**config.mk**
```make
export PLATFORM = asap7
export DESIGN_NAME = mem_wb_stage
export DESIGN_NICKNAME = d
export VERILOG_FILES = /design/src/rtl/pipeline_pkg.sv /design/src/rtl/load_align.sv /design/src/rtl/mem_wb_stage.sv
export SDC_FILE = /design/constraint.sdc
export NUM_CORES = 1
export LEC_CHECK = 0
export ABC_AREA = 0
export ABC_CLOCK_PERIOD_IN_PS = 265
export BUFFER_PORTS_ARGS = -buffer_cell BUFx3_ASAP7_75t_R
export CORE_MARGIN = 1
export CORE_UTILIZATION = 57
export CORNER = BC
export DETAILED_ROUTE_END_ITERATION = 6
export PLACE_DENSITY = 0.82
export SYNTH_ARGS = -nofsm -noshare
export SYNTH_HDL_FRONTEND = slang
export SYNTH_HIERARCHICAL = 1
export SYNTH_MINIMUM_KEEP_SIZE = 0
export SYNTH_SLANG_ARGS = --single-unit
```
**constraint.sdc**
```tcl
# times in ps, capacitances in fF
create_clock -name clk -period 265 [get_ports clk]
set_input_delay 13.25 -clock clk [delete_from_list [all_inputs] [get_ports clk]]
set_output_delay 13.25 -clock clk [all_outputs]
set_load 1 [all_outputs]
```
**src/rtl/pipeline_pkg.sv**
```systemverilog
// Shared pipeline types for the writeback path: the buffered entry record,
// the load funct3 encodings, and the writeback buffer occupancy states.
package pipeline_pkg;

    localparam int WB_XLEN    = 64;
    localparam int WB_RADDR_W = 5;

    localparam logic [2:0] F3_LB  = 3'b000;
    localparam logic [2:0] F3_LH  = 3'b001;
    localparam logic [2:0] F3_LW  = 3'b010;
    localparam logic [2:0] F3_LD  = 3'b011;
    localparam logic [2:0] F3_LBU = 3'b100;
    localparam logic [2:0] F3_LHU = 3'b101;
    localparam logic [2:0] F3_LWU = 3'b110;

    typedef struct packed {
        logic [WB_XLEN-1:0]    pc;
        logic [WB_XLEN-1:0]    data;
        logic [WB_RADDR_W-1:0] rd;
        logic                  reg_write;
        logic                  misaligned;
    } mem_wb_entry_t;

    typedef enum logic [1:0] {WB_EMPTY, WB_ONE, WB_TWO} wb_state_t;

endpackage

```
**src/rtl/load_align.sv**
```systemverilog
// Combinational load extractor: selects the addressed bytes out of an aligned
// doubleword, sign/zero-extends them and flags misaligned accesses.
module load_align
    import pipeline_pkg::*;
#(
    parameter int XLEN = 64
) (
    input  logic [XLEN-1:0] raw,
    input  logic [2:0]      off,
    input  logic [2:0]      funct3,
    output logic [XLEN-1:0] data,
    output logic            misaligned
);

    logic [XLEN-1:0]    shifted;
    logic signed [7:0]  byte_s;
    logic signed [15:0] half_s;
    logic signed [31:0] word_s;

    always_comb begin
        shifted    = raw >> {off, 3'b000};
        byte_s     = shifted[7:0];
        half_s     = shifted[15:0];
        word_s     = shifted[31:0];
        data       = shifted;
        misaligned = 1'b0;
        case (funct3)
            F3_LB:  data = {{(XLEN-8){byte_s[7]}}, byte_s};
            F3_LH:  begin
                data       = {{(XLEN-16){half_s[15]}}, half_s};
                misaligned = off[0];
            end
            F3_LW:  begin
                data       = {{(XLEN-32){word_s[31]}}, word_s};
                misaligned = |off[1:0];
            end
            F3_LBU: data = {{(XLEN-8){1'b0}}, shifted[7:0]};
            F3_LHU: begin
                data       = {{(XLEN-16){1'b0}}, shifted[15:0]};
                misaligned = off[0];
            end
            F3_LWU: begin
                data       = {{(XLEN-32){1'b0}}, shifted[31:0]};
                misaligned = |off[1:0];
            end
            // LD and the unused 111 encoding both take the full doubleword
            default: misaligned = |off;
        endcase
    end

endmodule

```
**src/rtl/mem_wb_stage.sv**
```systemverilog
// Writeback stage: 2-entry skid buffer of memory-stage results, register file
// write port and instret counter. Define WB_BYPASS_EN to add the fwd_* outputs.
module mem_wb_stage
    import pipeline_pkg::*;
#(
    parameter int XLEN    = WB_XLEN,
    parameter int RADDR_W = WB_RADDR_W,
    parameter int CNT_W   = 64
) (
    input  logic               clk,
    input  logic               reset,
    input  logic               mem_valid,
    output logic               mem_ready,
    input  logic [XLEN-1:0]    mem_pc,
    input  logic [XLEN-1:0]    mem_alu_data,
    input  logic [XLEN-1:0]    mem_load_raw,
    input  logic               mem_is_load,
    input  logic [2:0]         mem_funct3,
    input  logic [RADDR_W-1:0] mem_rd,
    input  logic               mem_reg_write,
    input  logic               wb_hold,
    output logic               rf_we,
    output logic [RADDR_W-1:0] rf_waddr,
    output logic [XLEN-1:0]    rf_wdata,
    output logic               retire_valid,
    output logic [XLEN-1:0]    retire_pc,
    output logic               load_misalign,
    output logic [CNT_W-1:0]   instret
`ifdef WB_BYPASS_EN
    ,
    output logic               fwd_valid,
    output logic [RADDR_W-1:0] fwd_rd,
    output logic [XLEN-1:0]    fwd_data
`endif
);

    wb_state_t     state;
    mem_wb_entry_t head;
    mem_wb_entry_t skid;
    mem_wb_entry_t new_entry;

    logic [XLEN-1:0] load_data;
    logic            load_mis;
    logic            accept;
    logic            head_valid;
    logic            retire;

    load_align #(.XLEN(XLEN)) u_load_align (
        .raw        (mem_load_raw),
        .off        (mem_alu_data[2:0]),
        .funct3     (mem_funct3),
        .data       (load_data),
        .misaligned (load_mis)
    );

    always_comb begin
        new_entry            = '0;
        new_entry.pc         = mem_pc;
        new_entry.data       = mem_is_load ? load_data : mem_alu_data;
        new_entry.rd         = mem_rd;
        new_entry.reg_write  = mem_reg_write;
        new_entry.misaligned = mem_is_load & load_mis;
    end

    assign accept     = mem_valid && mem_ready;
    assign head_valid = (state != WB_EMPTY);
    // Reset suppresses retirement so a discarded entry never reaches the register file
    assign retire     = head_valid && !wb_hold && !reset;

    assign retire_valid  = retire;
    assign retire_pc     = head.pc;
    assign rf_waddr      = head.rd;
    assign rf_wdata      = head.data;
    assign load_misalign = retire && head.misaligned;
    assign rf_we         = retire && head.reg_write && (head.rd != '0) && !head.misaligned;

`ifdef WB_BYPASS_EN
    assign fwd_valid = head_valid && head.reg_write && (head.rd != '0) && !head.misaligned;
    assign fwd_rd    = head.rd;
    assign fwd_data  = head.data;
`endif

    // p0: buffer occupancy FSM, entry storage and retire counter
    always_ff @(posedge clk) begin
        if (reset) begin
            state     <= WB_EMPTY;
            head      <= '0;
            skid      <= '0;
            mem_ready <= 1'b1;
            instret   <= '0;
        end else begin
            if (retire)
                instret <= instret + CNT_W'(1);
            case (state)
                WB_EMPTY: begin
                    if (accept) begin
                        head  <= new_entry;
                        state <= WB_ONE;
                    end
                    mem_ready <= 1'b1;
                end
                WB_ONE: begin
                    if (accept && !retire) begin
                        skid      <= new_entry;
                        state     <= WB_TWO;
                        mem_ready <= 1'b0;
                    end else if (accept && retire) begin
                        head      <= new_entry;
                        mem_ready <= 1'b1;
                    end else if (retire) begin
                        state     <= WB_EMPTY;
                        mem_ready <= 1'b1;
                    end else begin
                        mem_ready <= 1'b1;
                    end
                end
                WB_TWO: begin
                    if (retire) begin
                        head      <= skid;
                        state     <= WB_ONE;
                        mem_ready <= 1'b1;
                    end else begin
                        mem_ready <= 1'b0;
                    end
                end
                default: begin
                    state     <= WB_EMPTY;
                    mem_ready <= 1'b1;
                end
            endcase
        end
    end

endmodule

```
==> impl_metrics.json, run 1 <==
{
  "initial_utilization_pct": 57.5,
  "r2r-end": "skid[94]$_SDFFE_PP0P_",
  "p_seq_share_pct": 44.6,
  "port_buffers": 406,
  "dpl.hpwl_um": 5270,
  "reg2reg_depth": 8,
  "die_h_um": 24.5,
  "htree_num_levels": 1,
  "grt_util_all_layers_pct": 14.5,
  "drive_gt1_share_pct": 52.7,
  "crit_chain": "BUFx3 > INVx1 > OR4x2 > BUFx6f > BUFx3 > NAND2x1 > OA211x2 > BUFx2",
  "ir_worst_vdd_mv": 7.52,
  "cts_buffers": 19,
  "crit_start": "state[1]$_SDFFE_PP0P_",
  "slew_headroom_pct": 54.3,
  "clockPowerShare_pct": 29.6,
  "fin_hold_ws_ps": 0.945,
  "syn2layout_area_growth_pct": 21.9,
  "rows": 83,
  "skew_ps": 5.57,
  "critPathCapture": "skid[94]$_SDFFE_PP0P_",
  "diodes": 0,
  "core-area_um2": 503,
  "gp_congestion": 0.609,
  "cts_sinks": 337,
  "cp.arrival_ps": 311,
  "postLayoutCoreUtil_pct": 70.1,
  "synth.avg_cell_area_um2": 0.118,
  "netlist_area_um2": 289,
  "max_clock_freq_mhz": 3920,
  "cp.required_ps": 321,
  "syn_inst": 2450,
  "worst_pin_slew_ps": 146,
  "worst_path_largest_cell_delay_ps": 50,
  "drv_cap": 0,
  "switching_power_mw": 1.35,
  "grt_max_degree": 66,
  "outcome": "finished, final reports clean",
  "clk_pin_slew_ps": 19,
  "ys_ff_latch": 337,
  "rrSetupSlack_ps": 10,
  "firstDrtPassIters": 5,
  "post-route-drc-count": 0,
  "internal_power_mw": 3.58,
  "vias": 24700,
  "routedWlPerCell_um": 2.35,
  "critPathKind": "flop to flop",
  "yosys_warnings": 33,
  "grt_pass1_vias": 22700,
  "synth_nets": 2656,
  "tritoncts": "done",
  "synth_seq_area_share_pct": 33.9,
  "hold_path_class": "primary input to flop",
  "cp-end-kind": "flop",
  "hold_viol": 0,
  "cp-start-kind": "flop",
  "fin_setup_tns_ps": 0,
  "fin_crit_sh_pct": 96.2,
  "synth.distinct_cells": 34,
  "maxSlewViolCount": 0,
  "cpMaxStageDelayCell": "DFFHQNx1",
  "crit_fanout": 35,
  "final_area_um2": 353,
  "io_pins": 407,
  "power_frac_comb_pct": 25.9,
  "rsz0062_at_grt": "false",
  "grt-ovfl-total": 0,
  "rr_startpoint": "state[1]$_SDFFE_PP0P_",
  "die_w_um": 24.5,
  "grt_pass1_wl_um": 11800,
  "fin_nets": 3244,
  "routed_wl_um": 7540,
  "cts_max_path_buffers": 3,
  "root_buffer": "BUFx8",
  "power-per-cell-area_nw_per_um2": 14000,
  "crit_path_frequent_cell": "BUFx3",
  "leakage_nw": 242,
  "fin_crit_ps": 255,
  "die-area_um2": 602,
  "antenna_left": 0,
  "drt_iter0_drc": 819,
  "insertion_delay_ps": 68,
  "swShare_pct": 27.4,
  "setup_violations": 0,
  "vias_per_cell": 7.69,
  "cts_resized": 0,
  "place_area_um2": 316
}
[critical path: cells and delay by family (launching register included)]
kind	cells	cell delay (ps)
and+or+nand+nor	2	55
buffers and inverters	5	94
DFF	1	50
AOI/OAI and AO/OA	1	22
[placed cells by master (no fill, tap or decap), types with 6 or more instances in the layout]
| master | instances |
|---|---|
| DFFHQNx1 | 337 |
| INVx1 | 238 |
| NOR2x1 | 149 |
| BUFx3 | 466 |
| AOI211x1 | 34 |
| OAI21x1 | 12 |
| NOR3x1 | 9 |
| BUFx16f | 16 |
| BUFx2 | 403 |
| AO211x2 | 6 |
| AO21x1 | 118 |
| OA21x2 | 163 |
| OR5x1 | 9 |
| OR2x2 | 22 |
| AO22x1 | 6 |
| AND3x1 | 47 |
| AOI21x1 | 21 |
| AND2x2 | 137 |
| BUFx6f | 37 |
| OR3x1 | 52 |
| NAND2x1 | 318 |
| OA211x2 | 327 |
| OR4x1 | 81 |
[metrics by stage]
| stage | cells | worst slack (ps) | power [mW] |
|---|---|---|---|
| after floorplan | 2450 | 22.8 | 3.14 |
| after global placement | 2784 | 7.68 | 3.37 |
| after detailed placement | 2784 | 3.57 | 3.38 |
| after CTS | 3213 | 20.2 | 4.93 |
| after global routing | 3215 | 6.78 | 5.04 |
| final | 3215 | 10.2 | 4.94 |
[registers in the layout, summed over array words and instances (netlist names)]
register and flops:
head 2, rf_waddr 5, skid 135, instret 64
retire_pc 64, state 2, rf_wdata 64, mem_ready 1
[kinds of logic (layout without fill, tap and decap cells)]
family / count (synthesis) / in the layout / synth area share (%)
AO/OA/AOI/OAI: 701 / 701 / 27.5
XOR/XNOR: 3 / 3 / 0.166
buffers and inverters: 575 / 1174 / 12.3
flip-flops: 337 / 337 / 33.9
AND/OR/NAND/NOR: 834 / 834 / 26.0
[routing by layer]
layer	up-vias	global-route usage [%]	wire length, um
M7	-	0	4
M6	2	0	0
M5	2	4.20	339
M4	298	3.58	902
M3	2018	30.0	3700
M2	13000	32.8	2590
M1	9371	-	-
[area by class of cell]
class,instances,area [um2]
Tap cell,166,4.84
Inverter,239,10.5
Fill cell,2259,151
Timing Repair Buffer,903,75.7
Clock buffer,27,7.09
Sequential cell,337,98.3
Clock inverter,5,0.700
Multi-Input combinational cell,1538,156
[synthesized netlist by cell type]
| cell | instances | area share, % |
|---|---|---|
| AO22x1 | 7 | 0.32 |
| INVx1 | 239 | 3.6 |
| OR4x2 | 1 | 0.040 |
| AO21x1 | 118 | 3.6 |
| AOI21x1 | 21 | 0.85 |
| AND3x1 | 47 | 1.4 |
| AOI211x1 | 34 | 2.1 |
| OA21x2 | 163 | 5.7 |
| AO31x2 | 3 | 0.24 |
| OAI21x1 | 12 | 0.48 |
| AND5x1 | 3 | 0.12 |
| OA31x2 | 2 | 0.15 |
| BUFx6f | 6 | 0.30 |
| BUFx3 | 12 | 0.36 |
| XNOR2x2 | 3 | 0.17 |
| OR2x2 | 22 | 0.66 |
| AO221x1 | 2 | 0.10 |
| AND2x2 | 138 | 4.2 |
| OR5x1 | 9 | 0.36 |
| OA22x2 | 2 | 0.10 |
| OR3x1 | 52 | 1.6 |
| BUFx4f | 2 | 0.081 |
| NOR3x1 | 9 | 0.50 |
| NAND2x1 | 318 | 9.6 |
| DFFHQNx1 | 337 | 34 |
| BUFx2 | 316 | 8.0 |
| NAND3x1 | 2 | 0.11 |
| OA33x2 | 1 | 0.050 |
| OR4x1 | 82 | 2.9 |
| AND4x1 | 2 | 0.071 |
| AO211x2 | 6 | 0.48 |
| OA211x2 | 327 | 13 |
| AOI221x1 | 3 | 0.21 |
| NOR2x1 | 149 | 4.5 |
[how the worst min path moves through the flow]
stage / from / end / slack, ps / cells after the start
2_1_floorplan: mem_pc[29] / skid[100]$_SDFFE_PP0P_ / 24 / 1
3_3_place_gp: reset / state[1]$_SDFFE_PP0P_ / 28 / 2
3_5_place_dp: reset / state[1]$_SDFFE_PP0P_ / 29 / 2
4_1_cts: mem_pc[38] / skid[109]$_SDFFE_PP0P_ / 0.03 / 5
5_1_grt: mem_alu_data[58] / skid[65]$_SDFFE_PP0P_ / 0.05 / 5
6_report: mem_pc[19] / skid[90]$_SDFFE_PP0P_ / 0.9 / 5
[power groups by stage]
stage | sequential (mW) | clock, mW | combinational [mW]
after CTS | 2.20 | 1.46 | 1.26
after floorplan | 2.25 | 0 | 0.886
after detailed placement | 2.26 | 0 | 1.12
after global placement | 2.26 | 0 | 1.11
after global routing | 2.21 | 1.51 | 1.32
final | 2.20 | 1.46 | 1.28
[timing repair]
item / CTS / global route
hold buffers: 397 / 2
setup buffers: 0 / 0
hold endpoints to repair: 287 / 2
(Power assumes the default switching activity.)
==> inputs of run 2 (changes only) <==
--- a/config.mk
+++ b/config.mk
@@ -6,13 +6,13 @@
 export NUM_CORES = 1
 export LEC_CHECK = 0
 export ABC_AREA = 0
-export ABC_CLOCK_PERIOD_IN_PS = 265
+export ABC_CLOCK_PERIOD_IN_PS = 230
 export BUFFER_PORTS_ARGS = -buffer_cell BUFx3_ASAP7_75t_R
 export CORE_MARGIN = 1
-export CORE_UTILIZATION = 57
+export CORE_UTILIZATION = 52
 export CORNER = BC
 export DETAILED_ROUTE_END_ITERATION = 6
-export PLACE_DENSITY = 0.82
+export PLACE_DENSITY = 0.79
 export SYNTH_ARGS = -nofsm -noshare
 export SYNTH_HDL_FRONTEND = slang
 export SYNTH_HIERARCHICAL = 1
==> constraint.sdc (replaced) <==
# times in ps, capacitances in fF
create_clock -name clk -period 230 [get_ports clk]
set_input_delay 11.5 -clock clk [delete_from_list [all_inputs] [get_ports clk]]
set_output_delay 11.5 -clock clk [all_outputs]
set_load 1 [all_outputs]
==> impl_metrics.json, run 2 (same netlist as run 1, synthesis figures left out) <==
{
  "outcome": "complete, but fails checks",
  "violations": "negative setup slack",
  "die_w_um": 25.6,
  "fin_crit_ps": 234,
  "final_cells": 3373,
  "crit_start": "instret[0]$_SDFFE_PP0P_",
  "grt_max_degree": 59,
  "vias": 25500,
  "largest_reg_flops": 135,
  "rsz0062_at_grt": "true",
  "fin_setup_tns_ps": -6.39,
  "dpl_worst_slack_ps": -27.4,
  "crit_fanout": 5,
  "firstDrtPassIters": 4,
  "cp.required_ps": 283,
  "grt_pass1_wl_um": 12100,
  "fin_crit_sh_pct": 102,
  "fin_ws_ps": -3.86,
  "root_buffer": "BUFx8",
  "max_clock_freq_mhz": 4280,
  "die_h_um": 25.6,
  "hold_path_class": "primary input to flop",
  "cp-end-kind": "flop",
  "post-route-drc-count": 0,
  "grt_pass1_vias": 23700,
  "dpl.hpwl_um": 5570,
  "cts_max_path_buffers": 3,
  "slew_headroom_pct": 66.6,
  "core-area_um2": 553,
  "clk_pin_slew_ps": 14,
  "diodes": 0,
  "routedWlPerCell_um": 2.34,
  "die-area_um2": 655,
  "htree_num_levels": 1,
  "initial_utilization_pct": 52.3,
  "setup_violations": 2,
  "skew_ps": 9.80,
  "critPathKind": "flop to flop",
  "dp.cells": 2882,
  "tritoncts": "done",
  "rrSetupSlack_ps": -4,
  "leakage_nw": 257,
  "cts_sinks": 337,
  "grt_util_all_layers_pct": 14.1,
  "routed_wl_um": 7900,
  "final_cell_mix": "539 x BUFx3, 461 x BUFx2, 337 x DFFHQNx1, 327 x OA211x2, 318 x NAND2x1",
  "maxSlewViolCount": 0,
  "gp_congestion": 0.610,
  "rr_startpoint": "instret[0]$_SDFFE_PP0P_",
  "reg2reg_depth": 7,
  "layout_commonest_cell": "BUFx3",
  "hold_viol": 0,
  "cts_buffers": 19,
  "insertion_delay_ps": 72,
  "critPathCapture": "instret[45]$_SDFFE_PP0P_",
  "power-per-cell-area_nw_per_um2": 16100,
  "io_pins": 407,
  "syn2layout_area_growth_pct": 26.7,
  "ir_worst_vdd_mv": 7.26,
  "drive_gt1_share_pct": 55.0,
  "antenna_left": 0,
  "worst_pin_slew_ps": 107,
  "r2r-end": "instret[45]$_SDFFE_PP0P_",
  "drt_iter0_drc": 630,
  "regMostFlops": "skid",
  "port_buffers": 406,
  "fin_nets": 3393,
  "vias_per_cell": 7.55,
  "fillerInstances": 2484,
  "cp.arrival_ps": 287,
  "rows": 87,
  "grt-ovfl-total": 0,
  "cp-start-kind": "flop",
  "drv_cap": 0
}
## run 2: changes by cell type in the layout (fill, tap and decap cells not counted), moves of 2 or more
cell,delta
INVx2,+2
BUFx2,+58
BUFx12f,+2
BUFx3,+73
BUFx6f,+14
INVx1,-2
## run 2: worst min path at each step
stage                                 from                       end  cells past startpoint
after floorplan                 mem_pc[29]    skid[100]$_SDFFE_PP0P_                      1
after global placement               reset  instret[14]$_SDFFE_PP0P_                      2
after detailed placement             reset  instret[14]$_SDFFE_PP0P_                      2
after CTS                 mem_alu_data[34]     skid[41]$_SDFFE_PP0P_                      5
after global routing      mem_alu_data[37]     skid[44]$_SDFFE_PP0P_                      5
final                     mem_alu_data[40]     skid[47]$_SDFFE_PP0P_                      5
## run 2: final cells by class
class	count	area [um2]	share of cell area, %
Clock buffer	27	7.81	2.13
Clock inverter	6	0.816	0.223
Inverter	239	10.5	2.87
Multi-Input combinational cell	1538	156	42.4
Sequential cell	337	98.3	26.8
Tap cell	174	5.07	1.38
Timing Repair Buffer	1052	88.7	24.2
## run 2: stage by stage
stage          total power [mW]  util, %  hold slack, ps  instance area, um2
3_3_place_gp               3.93     58.7            29.3                 325
3_5_place_dp               3.94     58.7            29.2                 325
2_1_floorplan              3.62        -            22.6                 290
6_report                   5.90     66.3            3.72                 367
5_1_grt                    6.02     66.3           0.329                 367
4_1_cts                    5.88     66.3           0.173                 367
## run 2: critical path, stage by stage, from the launching register on
cell	delay (ps)
DFFHQNx1	39
OR5x1	43
OR4x2	40
OR4x1	33
BUFx3	20
BUFx3	15
OA21x2	17
AOI211x1	10
## run 2: layer usage
layer / track usage, % / wire, um / share of wire [%] / vias up
M7: 0 / 0 / 0 / -
M4: 3.96 / 965 / 12 / 325
M3: 30.0 / 3920 / 50 / 1935
M5: 3.63 / 345 / 4.4 / 0
M1: - / - / - / 9670
M6: 0 / 0 / 0 / 0
M2: 30.7 / 2670 / 34 / 13500
## run 2: repair_timing
item | CTS | global route
hold endpoints to repair | 289 | 0
gates resized for setup | 0 | 4
setup buffers | 0 | 0
setup endpoints to repair | 0 | 14
hold buffers | 459 | 0
## run 2: power by group
| part | leakage (nW) | switching, mW | internal (mW) |
|---|---|---|---|
| Combinational | 194 | 0.668 | 0.881 |
| Clock | 8.30 | 0.826 | 0.989 |
| Sequential | 55.1 | 0.114 | 2.42 |
| Total | 257 | 1.61 | 4.29 |
==> inputs of run 3 (changes only) <==
--- a/config.mk
+++ b/config.mk
@@ -15,6 +15,4 @@
 export PLACE_DENSITY = 0.79
 export SYNTH_ARGS = -nofsm -noshare
 export SYNTH_HDL_FRONTEND = slang
-export SYNTH_HIERARCHICAL = 1
-export SYNTH_MINIMUM_KEEP_SIZE = 0
 export SYNTH_SLANG_ARGS = --single-unit
==> impl_metrics.json, run 3 <==
{
  "synth.area.top_cells": "DFFHQNx1 34%, OA211x2 10%, BUFx2 8.2%",
  "yosysTopAreaCellShare_pct": 33.8,
  "cpMaxStageDelayCell": "DFFHQNx1",
  "grt_pass1_wl_um": 12500,
  "dpl_worst_slack_ps": -11.9,
  "clk_pin_slew_ps": 17,
  "fin_hold_ws_ps": 3.57,
  "die_h_um": 25.6,
  "tritoncts": "done",
  "synth_seq_area_share_pct": 33.8,
  "crit_chain": "OR5x1 > OR3x2 > OR4x1 > BUFx3 > OR3x2 > OR4x1 > AOI211x1",
  "root_buffer": "BUFx8",
  "synth.distinct_cells": 38,
  "die-area_um2": 657,
  "drt_iter0_drc": 627,
  "core-area_um2": 554,
  "diodes": 0,
  "outcome": "complete, but fails checks",
  "crit_fanout": 5,
  "insertion_delay_ps": 69,
  "drive_gt1_share_pct": 54.9,
  "cp-end-kind": "flop",
  "leakage_nw": 251,
  "grt_util_all_layers_pct": 14.6,
  "synthArstFlopShare_pct": 0,
  "routed_wl_um": 8360,
  "skew_ps": 6.34,
  "rows": 87,
  "maxSlewViolCount": 0,
  "final_cell_mix": "552 x BUFx3, 483 x BUFx2, 336 x DFFHQNx1, 270 x INVx1, 249 x OA211x2",
  "netlist_area_um2": 291,
  "grt_max_degree": 244,
  "port_buffers": 406,
  "critPathBufInv": 1,
  "cts_sinks": 337,
  "die_w_um": 25.6,
  "cp-start-kind": "flop",
  "worst_path_largest_cell_delay_ps": 39,
  "hold_depth": 6,
  "postLayoutCoreUtil_pct": 67.2,
  "critPathTopFamily": "simple AND/OR/NAND/NOR gates",
  "hold_viol": 0,
  "yosysMostFrequentCell": "DFFHQNx1",
  "synthTopCellsByCount": "337 x DFFHQNx1, 327 x BUFx2, 274 x INVx1",
  "cp.arrival_ps": 294,
  "yosysTopAreaCell": "DFFHQNx1",
  "worst_pin_slew_ps": 255,
  "cts_buffers": 19,
  "firstDrtPassIters": 6,
  "reg2reg_depth": 7,
  "place_area_um2": 324,
  "fin_crit_sh_pct": 104,
  "hold_path_class": "primary input to flop",
  "post-route-drc-count": 0,
  "syn2layout_area_growth_pct": 28.3,
  "htree_num_levels": 1,
  "vias": 26000,
  "grt-ovfl-total": 0,
  "path_depth": 7,
  "ys_ff_latch": 337,
  "yosys_warnings": 1,
  "fin_ws_ps": -9.85,
  "fin_setup_tns_ps": -64.4,
  "critPathKind": "flop to flop",
  "final_area_um2": 373,
  "rsz0062_at_grt": "true",
  "drv_cap": 0,
  "cts_max_path_buffers": 3,
  "power-per-cell-area_nw_per_um2": 16100,
  "antenna_left": 0,
  "fin_crit_ps": 240,
  "setup_violations": 34,
  "regMostFlops": "skid",
  "syn_inst": 2407,
  "grt_pass1_vias": 23700,
  "initial_utilization_pct": 52.4,
  "routedWlPerCell_um": 2.48,
  "synthFlopType": "DFFHQNx1",
  "cp.required_ps": 284,
  "synth.avg_cell_area_um2": 0.121,
  "vias_per_cell": 7.72,
  "slew_headroom_pct": 20.2,
  "io_pins": 407,
  "synth_nets": 2613,
  "gp_congestion": 0.642,
  "fin_nets": 3385,
  "max_clock_freq_mhz": 4170,
  "violations": "negative setup slack",
  "layout_commonest_cell": "BUFx3",
  "dpl.hpwl_um": 5590,
  "largest_reg_flops": 135,
  "ir_worst_vdd_mv": 7.96
}
-- run 3: changes by cell type in the layout (fill, tap and decap cells not counted), moves of 31 or more --
cell	change
AND2x2	-31
INVx1	+34
OA211x2	-78
OR4x1	-59
OAI21x1	+76
NAND2x1	-82
NOR2x1	-92
-- run 3: worst reg2reg max path, stage delays in order (launching register included) --
cell and delay [ps]:
DFFHQNx1 39, OR5x1 37, OR3x2 32, OR4x1 32
BUFx3 15, OR3x2 27, OR4x1 30, AOI211x1 12
-- run 3: layer usage --
layer	wire length [um]	up-vias	track usage (%)
M7	0	-	0
M6	1	0	0
M5	382	2	3.92
M4	1110	340	4.02
M3	4130	2254	30.7
M2	2730	13700	32.1
M1	-	9724	-
-- run 3: path summary, 6_finish.rpt --
check | startpoint | to | slack [ps]
max | instret[0]$_SDFFE_PP0P_ | instret[56]$_SDFFE_PP0P_ | -10
min | mem_alu_data[3] | rf_wdata[3]$_SDFFE_PP0P_ | 4
max reg2reg | instret[0]$_SDFFE_PP0P_ | instret[56]$_SDFFE_PP0P_ | -10
min reg2reg | instret[60]$_SDFFE_PP0P_ | instret[60]$_SDFFE_PP0P_ | 39
-- run 3: cells by family after synthesis --
| family | Yosys count | share of synthesized area, % |
|---|---|---|
| AO/OA/AOI/OAI | 829 | 33.9 |
| XOR/XNOR | 10 | 0.552 |
| buffers and inverters | 610 | 12.6 |
| flip-flops | 337 | 33.8 |
| AND/OR/NAND/NOR | 621 | 19.1 |
-- run 3: area by class of cell --
| type | count | area, um2 |
|---|---|---|
| Tap cell | 174 | 5.07 |
| Clock inverter | 7 | 0.933 |
| Inverter | 274 | 12.1 |
| Multi-Input combinational cell | 1462 | 156 |
| Clock buffer | 27 | 7.99 |
| Timing Repair Buffer | 1085 | 92.2 |
| Sequential cell | 337 | 98.3 |
| Fill cell | 2446 | 182 |
-- run 3: where the power goes --
part	internal, mW	switching (mW)
clock network	1.01	0.849
logic	0.904	0.741
registers	2.42	0.0905
total	4.34	1.68
-- run 3: timing repair --
action	in CTS	in global routing
pin swaps	18	25
setup buffers	14	14
cloned	0	4
endpoints found under the setup margin	24	131
hold buffers	482	2
gates resized for setup	5	17
hold endpoints to repair	267	28
-- run 3: per-stage QoR --
stage / total power, mW / std cells
finish: 6.02 / 3366
global route: 6.13 / 3366
CTS: 5.96 / 3346
detailed placement: 3.97 / 2818
global placement: 3.95 / 2818
floorplan: 3.63 / 2407
